## config.mk

```make
export PLATFORM = asap7
export DESIGN_NAME = ram_stream_reader
export DESIGN_NICKNAME = d
export VERILOG_FILES = /design/src/rtl/ram_stream_reader_pkg.sv /design/src/rtl/stream_fifo2.sv /design/src/rtl/ram_stream_reader.sv
export SDC_FILE = /design/constraint.sdc
export NUM_CORES = 1
export LEC_CHECK = 0
export ABC_AREA = 1
export ABC_CLOCK_PERIOD_IN_PS = 580
export BUFFER_PORTS_ARGS = -buffer_cell BUFx3_ASAP7_75t_R
export CELL_PAD_IN_SITES_DETAIL_PLACEMENT = 2
export CELL_PAD_IN_SITES_GLOBAL_PLACEMENT = 2
export CORE_ASPECT_RATIO = 1.5
export CORE_MARGIN = 1.2
export CORE_UTILIZATION = 30
export CORNER = WC
export CTS_CLUSTER_DIAMETER = 25
export DETAILED_ROUTE_END_ITERATION = 12
export PLACE_DENSITY_LB_ADDON = 0.1
export SLEW_MARGIN = 10
export SYNTH_ARGS = -nofsm -noshare
export SYNTH_HDL_FRONTEND = slang
export SYNTH_SLANG_ARGS = --single-unit
```

## constraint.sdc

```tcl
# times in ps, capacitances in fF
create_clock -name clk -period 580 [get_ports clk]
set_input_delay 58 -clock clk [delete_from_list [all_inputs] [get_ports clk]]
set_output_delay 58 -clock clk [all_outputs]
set_load 2 [all_outputs]
```

## src/rtl/ram_stream_reader_pkg.sv

```systemverilog
// Shared constants for the RAM stream reader: FSM state encoding and
// the depth of the output skid FIFO.
package ram_stream_reader_pkg;

    localparam logic ST_IDLE = 1'b0;
    localparam logic ST_RUN  = 1'b1;

    // Words buffered plus reads in flight never exceed this depth.
    localparam int FIFO_DEPTH    = 2;
    localparam int FIFO_CNT_BITS = 2;

endpackage

```

## src/rtl/stream_fifo2.sv

```systemverilog
// Two-entry registered FIFO. The head register drives the stream output
// directly so there is no combinational path from push_data to head_data.
module stream_fifo2
    import ram_stream_reader_pkg::*;
#(
    parameter int RAM_WIDTH = 8
) (
    input  logic                     clk,
    input  logic                     rst_n,
    input  logic                     flush,
    input  logic                     push,
    input  logic [RAM_WIDTH-1:0]     push_data,
    input  logic                     pop,
    output logic [RAM_WIDTH-1:0]     head_data,
    output logic                     head_valid,
    output logic [FIFO_CNT_BITS-1:0] count
);

    logic [RAM_WIDTH-1:0]     head_r;
    logic [RAM_WIDTH-1:0]     tail_r;
    logic [FIFO_CNT_BITS-1:0] count_r;

    // Storage and occupancy update; flush empties without touching data.
    always_ff @(posedge clk or negedge rst_n) begin
        if (!rst_n) begin
            head_r  <= {RAM_WIDTH{1'b0}};
            tail_r  <= {RAM_WIDTH{1'b0}};
            count_r <= 2'd0;
        end else if (flush) begin
            count_r <= 2'd0;
        end else begin
            case ({push, pop})
                2'b10: begin
                    if (count_r == 2'd0) begin
                        head_r  <= push_data;
                        count_r <= 2'd1;
                    end else if (count_r == 2'd1) begin
                        tail_r  <= push_data;
                        count_r <= 2'd2;
                    end else begin
                        count_r <= count_r;
                    end
                end
                2'b01: begin
                    head_r  <= tail_r;
                    count_r <= count_r - 2'd1;
                end
                2'b11: begin
                    if (count_r == 2'd1) begin
                        head_r <= push_data;
                    end else begin
                        head_r <= tail_r;
                        tail_r <= push_data;
                    end
                end
                default: begin
                    count_r <= count_r;
                end
            endcase
        end
    end

    assign head_data  = head_r;
    assign head_valid = (count_r != 2'd0);
    assign count      = count_r;

endmodule

```

## src/rtl/ram_stream_reader.sv

```systemverilog
// Read sequencer for a block RAM with a one-cycle registered read port.
// Walks a wrapping address range and re-times the words into a
// valid/ready stream through a two-entry FIFO.
module ram_stream_reader
    import ram_stream_reader_pkg::*;
#(
    parameter int RAM_WIDTH     = 8,
    parameter int RAM_ADDR_BITS = 4
) (
    input  logic                     clk,
    input  logic                     rst_n,
    input  logic                     start,
    input  logic [RAM_ADDR_BITS-1:0] base_addr,
    input  logic [RAM_ADDR_BITS:0]   length,
    input  logic                     abort,
    output logic [RAM_ADDR_BITS-1:0] r_addr,
    input  logic [RAM_WIDTH-1:0]     r_data,
    output logic [RAM_WIDTH-1:0]     out_data,
    output logic                     out_valid,
    input  logic                     out_ready,
    output logic                     busy,
    output logic                     done
);

    logic                     state_r;
    logic                     state_next_s;
    logic [RAM_ADDR_BITS-1:0] r_addr_r;
    logic [RAM_ADDR_BITS:0]   fetch_rem_r;
    logic [RAM_ADDR_BITS:0]   emit_rem_r;
    logic                     inflight_r;
    logic                     done_r;

    logic                     accept_s;
    logic                     abort_s;
    logic                     pop_s;
    logic                     push_s;
    logic                     issue_s;
    logic                     last_s;
    logic                     done_next_s;
    logic [2:0]               occupancy_s;

    logic [FIFO_CNT_BITS-1:0] fifo_count_s;
    logic                     fifo_valid_s;
    logic [RAM_WIDTH-1:0]     fifo_head_s;

    // State register.
    always_ff @(posedge clk or negedge rst_n) begin
        if (!rst_n) begin
            state_r <= ST_IDLE;
        end else begin
            state_r <= state_next_s;
        end
    end

    // Next-state logic: abort wins over the final handshake.
    always_comb begin
        state_next_s = state_r;
        case (state_r)
            ST_IDLE: begin
                if (accept_s) begin
                    state_next_s = ST_RUN;
                end else begin
                    state_next_s = ST_IDLE;
                end
            end
            ST_RUN: begin
                if (abort || last_s) begin
                    state_next_s = ST_IDLE;
                end else begin
                    state_next_s = ST_RUN;
                end
            end
            default: state_next_s = ST_IDLE;
        endcase
    end

    // Per-cycle control strobes: handshake, read issue, capture, completion.
    always_comb begin
        accept_s    = 1'b0;
        abort_s     = 1'b0;
        pop_s       = fifo_valid_s && out_ready;
        push_s      = 1'b0;
        issue_s     = 1'b0;
        last_s      = 1'b0;
        done_next_s = 1'b0;
        occupancy_s = {1'b0, fifo_count_s} + {2'b00, inflight_r} - {2'b00, pop_s};
        case (state_r)
            ST_IDLE: begin
                accept_s    = start && (length != {(RAM_ADDR_BITS+1){1'b0}});
                done_next_s = start && (length == {(RAM_ADDR_BITS+1){1'b0}});
            end
            ST_RUN: begin
                abort_s     = abort;
                push_s      = inflight_r && !abort;
                last_s      = pop_s && (emit_rem_r == {{RAM_ADDR_BITS{1'b0}}, 1'b1});
                issue_s     = !abort && (fetch_rem_r != {(RAM_ADDR_BITS+1){1'b0}})
                              && (occupancy_s < 3'(FIFO_DEPTH));
                done_next_s = last_s && !abort;
            end
            default: begin
                accept_s = 1'b0;
            end
        endcase
    end

    // Address walker, remaining-word counters, in-flight flag and done pulse.
    always_ff @(posedge clk or negedge rst_n) begin
        if (!rst_n) begin
            r_addr_r    <= {RAM_ADDR_BITS{1'b0}};
            fetch_rem_r <= {(RAM_ADDR_BITS+1){1'b0}};
            emit_rem_r  <= {(RAM_ADDR_BITS+1){1'b0}};
            inflight_r  <= 1'b0;
            done_r      <= 1'b0;
        end else begin
            done_r <= done_next_s;
            if (state_r == ST_IDLE) begin
                inflight_r <= 1'b0;
                if (accept_s) begin
                    r_addr_r    <= base_addr;
                    fetch_rem_r <= length;
                    emit_rem_r  <= length;
                end
            end else if (abort_s) begin
                inflight_r  <= 1'b0;
                fetch_rem_r <= {(RAM_ADDR_BITS+1){1'b0}};
                emit_rem_r  <= {(RAM_ADDR_BITS+1){1'b0}};
            end else begin
                inflight_r <= issue_s;
                if (issue_s) begin
                    r_addr_r    <= r_addr_r + {{(RAM_ADDR_BITS-1){1'b0}}, 1'b1};
                    fetch_rem_r <= fetch_rem_r - {{RAM_ADDR_BITS{1'b0}}, 1'b1};
                end
                if (pop_s) begin
                    emit_rem_r <= emit_rem_r - {{RAM_ADDR_BITS{1'b0}}, 1'b1};
                end
            end
        end
    end

    stream_fifo2 #(
        .RAM_WIDTH (RAM_WIDTH)
    ) u_fifo (
        .clk        (clk),
        .rst_n      (rst_n),
        .flush      (abort_s),
        .push       (push_s),
        .push_data  (r_data),
        .pop        (pop_s),
        .head_data  (fifo_head_s),
        .head_valid (fifo_valid_s),
        .count      (fifo_count_s)
    );

    assign r_addr    = r_addr_r;
    assign out_data  = fifo_head_s;
    assign out_valid = fifo_valid_s;
    assign busy      = (state_r == ST_RUN);
    assign done      = done_r;

endmodule

```

## Word level (Yosys, flattened, before mapping)

Index checks and enable logic that the tools add are counted.

- Register bits: 35
- Input port bits: 22
- Output and inout port bits: 15
- Logic and storage cells: 88

- Add/sub/neg operators: 6
- Order comparisons: 1
- Equal/unequal tests: 13
- Muxes and demuxes: 32
- Bitwise operators: 2
- Reduce and logical (&&, ||, !) cells: 25

Operators by type and width:

| cell | number |
|---|---|
| 5-bit two-way mux | 7 |
| 8-bit two-way mux | 4 |
| 8-bit one-hot mux with 3 select lines | 1 |
| 4-bit two-way mux | 4 |
| 8-bit one-hot mux with 2 select lines | 1 |
| 5-bit nonzero test | 2 |
| 5-bit by 1-bit subtractor with 5-bit output, second input constant | 2 |
| 1-bit two-way mux | 9 |
| 1-bit logical AND | 8 |
| 2-bit two-way mux | 3 |
| 2-bit != test, second input constant | 3 |
| 3-bit by 1-bit != test with 1-bit output, second input constant | 2 |
| 2-bit AND reduction | 3 |
| 3-bit AND reduction | 2 |
| 2-bit nonzero test | 3 |
| 3-bit nonzero test | 2 |
| 5-bit by 1-bit == test with 1-bit output, second input constant | 1 |
| 5-bit logical NOT | 1 |
| 4-bit by 1-bit adder with 4-bit output, second input constant | 1 |
| 2-bit by 1-bit == test with 1-bit output, second input constant | 2 |
| 2-bit == test, second input constant | 2 |
| 2-bit by 1-bit != test with 1-bit output, second input constant | 2 |
| 4-bit by 2-bit != test with 1-bit output, second input constant | 1 |
| 1-bit one-hot mux with 2 select lines | 2 |
| other kinds (10) | 11 |

## Depth between registers and ports, before layout

Gate-level depths: netlist of run 1.

- Depth in word-level cells: 9
- Depth in mapped cells: 9
- Mapped depth without buffers: 8

## By module

Synthesis of run 1 repeated with hierarchy kept, for this count alone.

- Cell total of the unflattened synthesis: 326
- Area total of the unflattened synthesis: 42.165 µm²

By module, submodules not included:

| module | times used | cells an instance | area an instance (µm²) | sequential area each (µm²) |
|---|---|---|---|---|
| stream_fifo2 | 1 | 168 | 21.914 | 6.823 |
| ram_stream_reader | 1 | 158 | 20.252 | 6.444 |

## Worst setup path after synthesis of run 1

OpenSTA, ideal clock, no wires.

- Path type: register to register
- Start: register u_fifo.count_r[0] (netlist: u_fifo.count[0])
- End: register u_fifo.head_r[5] (netlist: u_fifo.head_data[5])
- Setup time: 38.5 ps
- Arrival time: 393.6 ps
- Required time: 541.5 ps
- Path slack: 147.9 ps
- Cell stages (with the launch flop): 9
- Path buffers: 3
- Period minus slack after synthesis: 432.1 ps
- Path through: DFFASRHQNx1 NAND2x2 AND2x2 BUFx3 OA21x2 BUFx6f BUFx4f OAI21x1 OAI21x1

- Word-level cells in the longest chain between the ends: 5
- Elaborated cells between the ends (all ways): 12
- Classes of those cells: eq/ne: 5; mux: 2; reduce/logical: 5

Ends and longest elaborated chain:

| item | RTL line | RTL |
|---|---|---|
| start, declared | stream_fifo2.sv:21 | `logic [FIFO_CNT_BITS-1:0] count_r;` |
| start signal, assigned | stream_fifo2.sv:41 | `count_r <= count_r;` |
| start signal, assigned | stream_fifo2.sv:46 | `count_r <= count_r - 2'd1;` |
| start signal, assigned | stream_fifo2.sv:57 | `count_r <= count_r;` |
| 2-bit nonzero test (*) | stream_fifo2.sv:64 | `assign head_valid = (count_r != 2'd0);` |
| via out_valid | ram_stream_reader.sv:19 | `output logic out_valid,` |
| 1-bit logical AND (*) | ram_stream_reader.sv:81 | `pop_s = fifo_valid_s && out_ready;` |
| 2-bit == test / 2-bit by 1-bit == test with 1-bit output (equally long branches) | stream_fifo2.sv:32 | `case ({push, pop})` |
| 2-bit by 1-bit != test with 1-bit output (no line) / 3-bit nonzero test (equally long branches) | n/a |  |
| 3-bit AND reduction (no line) | n/a |  |
| end signal, assigned | stream_fifo2.sv:26 | `head_r <= {RAM_WIDTH{1'b0}};` |
| end signal, assigned | stream_fifo2.sv:35 | `head_r <= push_data;` |
| end signal, assigned | stream_fifo2.sv:45 | `head_r <= tail_r;` |
| end, declared | stream_fifo2.sv:19 | `logic [RAM_WIDTH-1:0] head_r;` |

The timed path passes the listed nets; every way through them passes the cells marked *.
A chain may end at the register's enable or synchronous reset.

## Worst setup path after layout of run 1

- Start: register state_r (netlist: busy)
- End: register u_fifo.tail_r[0]

- Word-level cells in the longest chain between the ends: 4
- Elaborated cells between the ends (all ways): 10
- Classes of those cells: eq/ne: 4; mux: 3; bitwise: 1; reduce/logical: 2

Ends and longest elaborated chain:

| item | RTL line | RTL |
|---|---|---|
| start, declared | ram_stream_reader.sv:25 | `logic state_r;` |
| start signal, assigned | ram_stream_reader.sv:51 | `state_r <= state_next_s;` |
| 1-bit two-way mux | ram_stream_reader.sv:87 | `case (state_r)` |
| 2-bit == test | stream_fifo2.sv:32 |  |
| 2-bit != test (no line) / 2-bit nonzero test (equally long branches) | n/a |  |
| 4-bit AND reduction (no line) | n/a |  |
| end signal, assigned | stream_fifo2.sv:27 | `tail_r <= {RAM_WIDTH{1'b0}};` |
| end signal, assigned | stream_fifo2.sv:38 | `tail_r <= push_data;` |
| end signal, assigned | stream_fifo2.sv:53 | `tail_r <= push_data;` |
| end, declared | stream_fifo2.sv:20 | `logic [RAM_WIDTH-1:0] tail_r;` |

Parallel ways exist; a longest one is shown, timed or not.

==> results_dict.tcl, run 1 <==
set metrics [dict create \
    status "completed" \
    grt_remaining_overflow 0 \
    path_buf_inv 2 \
    power_density_nw_per_um2 7535 \
    drv_cap 0 \
    critical_path_arrival_ps 558 \
    worstSetupEndpointType "register" \
    ys_seq_area_frac 0.3492 \
    initial_core_util 0.3084 \
    ys_warn_count 1 \
    cp_max_fo 13 \
    synth.avg_cell_area_um2 0.1315 \
    via_per_inst 5.692 \
    hold_path_class "in -> reg" \
    critPathSlowestCell "DFFASRHQNx1" \
    clock-root-buffer "BUFx4" \
    htree_num_levels 2 \
    cts.sinks 35 \
    worstSetupPathType "reg -> reg" \
    hpwlAfterDp_um 661.6 \
    crit_top_cell "NAND2x2" \
    fin_skew_ps 4.259 \
    cts_max_path_buffers 2 \
    place_congestion 0.5257 \
    slew_violations 0 \
    grt_pass1_wl_mm 1.365 \
    relSlewSlack 0.4357 \
    cp-start-kind "register" \
    worst_slew_pin_slew_ps 180.6 \
    fin_nets 382 \
    final_common_cell "OAI21x1" \
    worstPathRequired_ps 626 \
    crit_chain "NOR2x2, NAND2x2, INVx1, NAND2x2, INVx2, OA21x2, AOI22x1" \
    cts_tree "built" \
    rsz0062_at_grt "no" \
    fp-row-count 50 \
    worstSkewPairLatency_ps 79 \
    grt_max_degree 36 \
    die_x_um 11.59 \
    area_growth_pct 19.99 \
    final_antenna_net_count 0 \
    cts_made_buffers 5 \
    antennaDiodeCount 0 \
    place_ws_ps 68.95 \
    fin_crit_sh 0.8832 \
    crit_start "busy$_DFF_PN0_" \
    path_clk_slew_ps 33 \
    wl_um 840 \
    setup_viol 0 \
    netlist_area_um2 38.00 \
    cellLeakagePower_nw 405.3 \
    synth_cell_type_count 33 \
    cts_resized 0 \
    rr_startpoint "busy$_DFF_PN0_" \
    drtIter0Drc 23 \
    worst_slack_ps 67.75 \
    ir_drop_uv 1238 \
    ys_ff_latch 35 \
    wl_per_cell_um 1.822 \
    critPathMaxStageDelay_ps 119 \
    fin_area_um2 45.59 \
    coreArea_um2 123.2 \
    die_area_um2 187.5 \
    setup_tns_ps 0 \
    final_cell_mix "42 x OAI21x1, 39 x NAND2x1, 36 x NOR2x1, 36 x BUFx3" \
    final_core_util 0.3701 \
    grt_usage 0.05693 \
    dpl_cell_area_um2 44.59 \
    grt_pass1_vias 2729 \
    die_h_um 16.18 \
    synthCells 289 \
    port_buffers 36 \
    power_w 0.0003435 \
    drive_gt1_frac 0.2382 \
    vias 2624 \
    min_from "r_data[2]" \
    fmaxAchievable_mhz 1952 \
    multi_input_area_um2 21.65 \
    register_area_um2 13.27 \
    report.final.hold_viol_count 0 \
    drcViolationCount 0 \
    drtPass1Iterations 3 \
    cp_top_family "simple AND/OR/NAND/NOR gates" \
    n_fill_cell 757 \
    ioPinCount 37 \
    period_needed_ps 512.3 \
]
[worst paths after layout]
| kind | cells past startpoint | end | slack [ps] |
|---|---|---|---|
| max in group asynchronous | 2 | emit_rem_r[0]$_DFFE_PN0P_ | 509 |
| min in group asynchronous | 2 | fetch_rem_r[2]$_DFFE_PN0P_ | 22 |
| worst min-delay path | 3 | u_fifo.tail_r[2]$_DFFE_PN0P_ | 12 |
| worst max register to register | 7 | u_fifo.tail_r[0]$_DFFE_PN0P_ | 68 |
| worst min register to register | 1 | u_fifo.head_data[7]$_DFFE_PN0P_ | 82 |
| worst max-delay path | 7 | u_fifo.tail_r[0]$_DFFE_PN0P_ | 68 |
[flip-flops by register name (all words and copies together) (netlist names)]
register          count
u_fifo.head_data      8
u_fifo.tail_r         8
done                  1
busy                  1
u_fifo.count          2
fetch_rem_r           5
inflight_r            1
r_addr                4
emit_rem_r            5
[what timing repair did]
action	in CTS	in global routing
setup buffers	0	0
endpoints found under the hold margin	0	3
hold buffers	0	1
[metal layers]
layer / wire length (um) / GRT usage
M2: 301 / 0.1032
M3: 483 / 0.1390
M4: 29 / 0.01353
M5: 25 / 0.01574
M6: 0 / 0
M7: 0 / 0
[Yosys cell counts (all sizes together)]
cell type / n / share of area
XOR2: 4 / 0.017
AO22: 3 / 0.010
OA21: 12 / 0.032
AO32: 1 / 0.0031
AOI22: 3 / 0.012
AND3: 2 / 0.0046
MAJ: 1 / 0.0035
XNOR2: 1 / 0.0042
DFFASRHQN: 35 / 0.35
OAI21: 42 / 0.13
AOI21: 7 / 0.021
OAI22: 7 / 0.027
AND4: 2 / 0.0054
BUF: 9 / 0.029
NOR2: 38 / 0.091
NAND2: 44 / 0.11
TIEHI: 1 / 0.0012
AND2: 7 / 0.016
AOI211: 2 / 0.0092
NOR3: 1 / 0.0042
OR2: 2 / 0.0046
AO21: 20 / 0.046
INV: 40 / 0.051
NAND3: 5 / 0.021
[area by class of cell]
class	count	share of cell area
tie	35	0.03358
inverter	40	0.04221
clock buffer	8	0.02047
tap	100	0.06396
multi-input combinational	204	0.4749
timing repair buffer	39	0.07387
sequential	35	0.2910
[per-stage QoR]
stage	hold WS, ps	std cells
finish	11.75	461
global route	6.743	461
CTS	0.5394	460
detailed placement	82.82	452
global placement	82.52	452
floorplan	29.75	323
[worst min-delay path: stages]
cell     delay (ps)
BUFx3            25
NOR2x1           19
OAI22x1          15
[logic make-up after synthesis]
kind of cell / share of synthesized area
DFF: 0.3492
xor gates and xnor gates: 0.02111
other: 0.001151
AOI/OAI and AO/OA: 0.2897
and+or+nand+nor: 0.2556
adders and majority gates: 0.003454
buffers and inverters: 0.07982
[report_power, final]
group | total (W) | switching [W] | internal, W
logic | 0.000185 | 0.000105 | 0.0000792
registers | 0.000117 | 0.0000265 | 0.0000901
clock network | 0.0000419 | 0.0000193 | 0.0000225
total | 0.000344 | 0.000151 | 0.000192
Power figures use the tool's default switching activity.
==> inputs of run 2 (changes only) <==
--- a/config.mk
+++ b/config.mk
@@ -5,13 +5,11 @@
 export SDC_FILE = /design/constraint.sdc
 export NUM_CORES = 1
 export LEC_CHECK = 0
-export ABC_AREA = 1
 export ABC_CLOCK_PERIOD_IN_PS = 580
 export BUFFER_PORTS_ARGS = -buffer_cell BUFx3_ASAP7_75t_R
 export CELL_PAD_IN_SITES_DETAIL_PLACEMENT = 2
 export CELL_PAD_IN_SITES_GLOBAL_PLACEMENT = 2
 export CORE_ASPECT_RATIO = 1.5
-export CORE_MARGIN = 1.2
 export CORE_UTILIZATION = 30
 export CORNER = WC
 export CTS_CLUSTER_DIAMETER = 25
==> results_dict.tcl, run 2 <==
set metrics [dict create \
    drcViolationCount 0 \
    cts_tree "built" \
    post-cts-setup-buffers 0 \
    wl_per_cell_um 1.871 \
    cp_max_fo 16 \
    hpwlAfterDp_um 560.2 \
    synthCells 229 \
    final_core_util 0.3744 \
    setup_tns_ps 0 \
    hold_path_class "in -> reg" \
    crit_start "u_fifo.count[1]$_DFFE_PN0P_" \
    die_x_um 10.34 \
    drive_gt1_frac 0.3074 \
    r2r_cells 5 \
    period_needed_ps 476.7 \
    min_from "r_data[4]" \
    power_density_nw_per_um2 5871 \
    m2Wirelength_um 259 \
    port_buffers 36 \
    cts_max_path_buffers 2 \
    ir_drop_uv 1024 \
    worstSetupPathType "reg -> reg" \
    fin_crit_sh 0.8220 \
    setup_viol 0 \
    synth_comb_area_leader "compound AO/OA/AOI/OAI gates" \
    slew_violations 0 \
    htree_num_levels 2 \
    synth_area_leaders "DFFASRHQNx1 42%, OA21x2 7.2%, AO21x1 7.0%" \
    drv_cap 0 \
    holdBufCountCts 2 \
    place_congestion 0.5217 \
    crit_end "u_fifo.tail_r[3]$_DFFE_PN0P_" \
    synth_cell_type_count 33 \
    wl_m3_um 416 \
    synth-simple-area-share 0.1672 \
    die_h_um 14.51 \
    cts_resized 0 \
    synth_ff_type "DFFASRHQNx1" \
    critical_path_arrival_ps 530 \
    worstSkewPairLatency_ps 81 \
    m4_length_um 24 \
    worstPathRequired_ps 634 \
    worstSetupEndpointType "register" \
    cp-start-kind "register" \
    ys_ff_latch 35 \
    report.final.hold_viol_count 0 \
    final_antenna_net_count 0 \
    fin_skew_ps 4.375 \
    fmaxAchievable_mhz 2098 \
    yosysMostFrequentCell "DFFASRHQNx1" \
    path_clk_slew_ps 34 \
    synthXorXnorAreaFrac 0 \
    cts_made_buffers 5 \
    ys_warn_count 1 \
    grt_remaining_overflow 0 \
    cts.sinks 35 \
    fp-row-count 46 \
    grt_max_degree 36 \
    synth.avg_cell_area_um2 0.1367 \
    dpl_cell_area_um2 37.32 \
    synth-compound-area-share 0.3093 \
    fin_nets 317 \
    netlist_area_um2 31.30 \
    area_growth_pct 22.73 \
    die_area_um2 150.0 \
    wl_um 726 \
    grt_pass1_wl_mm 1.157 \
    async_flop_share 1.000 \
    fin_area_um2 38.42 \
    via_per_inst 6.015 \
    initial_core_util 0.3051 \
    antennaDiodeCount 0 \
    final_common_cell "BUFx3" \
    rrSetupSlack_ps 103 \
    ys_seq_area_frac 0.4238 \
    relSlewSlack 0.3035 \
    cellLeakagePower_nw 339.6 \
    synth_top_area_share 0.4238 \
    ioPinCount 37 \
    drtPass1Iterations 2 \
    worst_slew_pin_slew_ps 222.9 \
    final_cell_mix "36 x BUFx3, 35 x DFFASRHQNx1, 35 x TIEHIx1" \
    rr_startpoint "u_fifo.count[1]$_DFFE_PN0P_" \
    synth_fa_ha_area_frac 0 \
    rsz0062_at_grt "no" \
    vias 2334 \
    synth_common_cells "35 x DFFASRHQNx1, 34 x INVx1, 25 x AO21x1" \
    grt_usage 0.06125 \
    clock-root-buffer "BUFx4" \
    status "completed" \
    synth_top_cell_by_area "DFFASRHQNx1" \
    coreArea_um2 102.6 \
    grt_pass1_vias 2372 \
    r2r-end "u_fifo.tail_r[3]$_DFFE_PN0P_" \
    drtIter0Drc 25 \
]
==> run 2: changes by cell type after synthesis, moves of 10 or more <==
cell / change
NOR2x1: -23
OAI21x1: -39
OA21x2: +10
AO32x1: +12
NAND2x1: -23
==> run 2: worst min path at each step <==
stage / depth (start not counted) / to / slack (ps)
after floorplan: 0 / busy$_DFF_PN0_ / 30
after global placement: 2 / u_fifo.count[0]$_DFFE_PN0P_ / 85
after detailed placement: 2 / u_fifo.count[0]$_DFFE_PN0P_ / 85
after CTS: 2 / u_fifo.tail_r[4]$_DFFE_PN0P_ / 4
after global routing: 2 / u_fifo.tail_r[0]$_DFFE_PN0P_ / 1
final: 2 / u_fifo.tail_r[4]$_DFFE_PN0P_ / 7
==> run 2: kinds of logic after synthesis <==
group / count (synthesis)
other: 1
and+or+nand+nor: 55
DFF: 35
AOI/OAI and AO/OA: 87
buffers and inverters: 51
==> run 2: power by group <==
group | leakage, nW | switching, W | internal (W)
registers | 83.9 | 0.0000174 | 0.0000735
clock network | 16.3 | 0.0000195 | 0.0000219
logic | 239 | 0.0000446 | 0.0000483
total | 340 | 0.0000815 | 0.000144
==> run 2: per-layer routing <==
metal  track usage  vias up  share of wire
M1               -      889              -
M2          0.1113     1338           0.36
M3          0.1446       76           0.57
M4         0.01465       31          0.033
M5         0.02352        0          0.036
M6               0        0              0
M7               0        -              0
==> run 2: layout make-up <==
| cell class | count | area (um^2) |
|---|---|---|
| clock buffers | 7 | 0.8602 |
| clock inverters | 1 | 0.08748 |
| fillers | 664 | 64.20 |
| inverters | 35 | 1.560 |
| multi-input cells | 142 | 14.92 |
| flip-flops and latches | 35 | 13.27 |
| well taps | 92 | 2.683 |
| tie cells | 35 | 1.531 |
| repair buffers | 41 | 3.514 |
==> run 2: through the flow <==
step	total power [W]	cells	worst slack, ps	hold WS (ps)
detailed placement	0.0001865	378	102.5	85.12
global route	0.0002360	388	80.91	0.9578
global placement	0.0001852	378	103.4	84.70
floorplan	0.0001607	263	166.0	29.75
finish	0.0002255	388	103.3	6.978
CTS	0.0002286	388	98.94	4.444
==> run 2: worst max-delay path: stages, from the launching register on <==
cell and delay (ps):
DFFASRHQNx1 143, NAND2x2 57, NAND2x2 42, AO221x1 123, NAND2x1 41, OA21x2 39
==> inputs of run 3 (changes only) <==
--- a/config.mk
+++ b/config.mk
@@ -5,7 +5,8 @@
 export SDC_FILE = /design/constraint.sdc
 export NUM_CORES = 1
 export LEC_CHECK = 0
-export ABC_CLOCK_PERIOD_IN_PS = 580
+export ABC_AREA = 1
+export ABC_CLOCK_PERIOD_IN_PS = 470
 export BUFFER_PORTS_ARGS = -buffer_cell BUFx3_ASAP7_75t_R
 export CELL_PAD_IN_SITES_DETAIL_PLACEMENT = 2
 export CELL_PAD_IN_SITES_GLOBAL_PLACEMENT = 2
==> constraint.sdc (replaced) <==
# times in ps, capacitances in fF
create_clock -name clk -period 470 [get_ports clk]
set_input_delay 47 -clock clk [delete_from_list [all_inputs] [get_ports clk]]
set_output_delay 47 -clock clk [all_outputs]
set_load 2 [all_outputs]
==> results_dict.tcl, run 3 (synthesis gave the netlist of run 1 again) <==
set metrics [dict create \
    worstSkewPairLatency_ps 81 \
    final_common_cell "OAI21x1" \
    htree_num_levels 2 \
    ir_drop_uv 1590 \
    drv_cap 0 \
    grt_max_degree 36 \
    cp_max_fo 15 \
    drcViolationCount 0 \
    vias 2682 \
    path_clk_slew_ps 34 \
    cp-start-kind "register" \
    power_w 0.0004337 \
    place_congestion 0.5065 \
    m2Wirelength_um 302 \
    status "completed" \
    ioPinCount 37 \
    top_layer "M5" \
    grt_remaining_overflow 0 \
    grt_pass1_wl_mm 1.390 \
    min_to "u_fifo.tail_r[0]$_DFFE_PN0P_" \
    final_antenna_net_count 0 \
    r2r_cells 5 \
    worstSetupPathType "reg -> reg" \
    internal-power_w 0.0002429 \
    die_area_um2 176.6 \
    cts_made_buffers 5 \
    antennaDiodeCount 0 \
    worst_slack_ps 19.06 \
    wl_um 838 \
    final_cell_mix "42 x OAI21x1, 39 x NAND2x1, 39 x BUFx3" \
    cts_max_path_buffers 2 \
    die_h_um 15.78 \
    area_growth_pct 23.29 \
    via_per_inst 5.623 \
    rr_startpoint "u_fifo.count[0]$_DFFE_PN0P_" \
    rsz0062_at_grt "no" \
    wl_m3_um 474 \
    grt_usage 0.06214 \
    worst_slew_pin_slew_ps 175.6 \
    coreArea_um2 123.2 \
    grt_pass1_vias 2897 \
    die_x_um 11.19 \
    fmaxAchievable_mhz 2218 \
    min_from "r_data[0]" \
    setup_tns_ps 0 \
    switching_share 0.4389 \
    p_switching_w 0.0001903 \
    setup_viol 0 \
    m4_length_um 34 \
    rrSetupSlack_ps 19 \
    power_density_nw_per_um2 9258 \
    wl_per_cell_um 1.757 \
    report.final.hold_viol_count 0 \
    p_comb_frac 0.545 \
    relSlewSlack 0.4514 \
    seq_power_share 0.332 \
    hpwlAfterDp_um 653.9 \
    clkPwrFrac 0.123 \
    drtIter0Drc 39 \
    drive_gt1_frac 0.2732 \
    n_fill_cell 778 \
    cellLeakagePower_nw 425.7 \
    slew_violations 0 \
    drtPass1Iterations 3 \
    fin_skew_ps 4.616 \
    place_ws_ps 8.783 \
    initial_core_util 0.3084 \
    whs_path_depth 3 \
    r2r-end "u_fifo.head_data[3]$_DFFE_PN0P_" \
    period_needed_ps 450.9 \
    fp-row-count 50 \
    critical_path_arrival_ps 501 \
    worstSetupEndpointType "register" \
    port_buffers 36 \
    hold_path_class "in -> reg" \
    fin_crit_sh 0.9594 \
    worstPathRequired_ps 520 \
    fin_nets 398 \
    clock-root-buffer "BUFx4" \
    cts_tree "built" \
    cts.sinks 35 \
]
[run 3: cell count changes in the layout (fill, tap and decap cells not counted), sizes merged, moves of 4 or more]
cell	change
OAI21	+39
NAND2	+26
NOR2	+25
BUF	+14
AO32	-12
OA21	-10
AO21	-7
AND3	-6
INV	+5
NAND3	+5
OAI22	+4
XOR2	+4
[run 3: layout make-up]
type / count / area, um^2 / share of cell area
well taps: 100 / 2.916 / 0.06225
repair buffers: 55 / 4.578 / 0.09773
flip-flops and latches: 35 / 13.27 / 0.2832
clock inverters: 1 / 0.07290 / 0.001556
multi-input cells: 204 / 21.65 / 0.4622
clock buffers: 7 / 0.8894 / 0.01899
inverters: 40 / 1.939 / 0.04139
tie cells: 35 / 1.531 / 0.03268
[run 3: power groups by stage]
| stage | Combinational (W) | Sequential [W] | Clock [W] |
|---|---|---|---|
| finish | 0.000236 | 0.000144 | 0.0000533 |
| global route | 0.000252 | 0.000148 | 0.0000567 |
| CTS | 0.000238 | 0.000145 | 0.0000553 |
| detailed placement | 0.000237 | 0.000147 | 0 |
| global placement | 0.000235 | 0.000146 | 0 |
| floorplan | 0.000192 | 0.000141 | 0 |
[run 3: per-layer routing]
layer  track usage  vias up
M5         0.01823        0
M1               -     1082
M6               0        0
M4         0.01402       27
M7               0        -
M3          0.1460       60
M2          0.1194     1513
[run 3: critical path, stage by stage (launching register included)]
cell	delay, ps
DFFASRHQNx1	134
NAND2x2	42
AND2x2	72
OA21x2	106
OAI21x1	41
OAI21x1	18
[run 3: how the worst max path moves through the flow]
stage	startpoint	to	slack, ps	depth (start not counted)
2_1_floorplan	u_fifo.count[0]$_DFFE_PN0P_	u_fifo.head_data[5]$_DFFE_PN0P_	38	8
3_3_place_gp	u_fifo.count[0]$_DFFE_PN0P_	r_addr[3]$_DFFE_PN0P_	18	7
3_5_place_dp	u_fifo.count[0]$_DFFE_PN0P_	r_addr[3]$_DFFE_PN0P_	9	7
4_1_cts	u_fifo.count[0]$_DFFE_PN0P_	r_addr[3]$_DFFE_PN0P_	7	7
5_1_grt	busy$_DFF_PN0_	u_fifo.tail_r[6]$_DFFE_PN0P_	2	7
6_report	u_fifo.count[0]$_DFFE_PN0P_	u_fifo.head_data[3]$_DFFE_PN0P_	19	5
[run 3: repair_timing]
item                                    CTS  global route
setup buffers                             0             3
hold buffers                              5             0
endpoints found under the setup margin    0             3
resized for setup                         0             1
hold endpoints to repair                 39             0
[run 3: through the flow]
step | area (um^2) | cells | utilization | hold WS, ps
finish | 46.85 | 477 | 0.3802 | 3.826
global route | 46.85 | 477 | 0.3802 | 1.814
CTS | 46.61 | 474 | 0.3783 | 0.3706
detailed placement | 45.29 | 461 | 0.3676 | 82.92
global placement | 45.29 | 461 | 0.3676 | 82.54
floorplan | 39.48 | 323 | - | 18.75
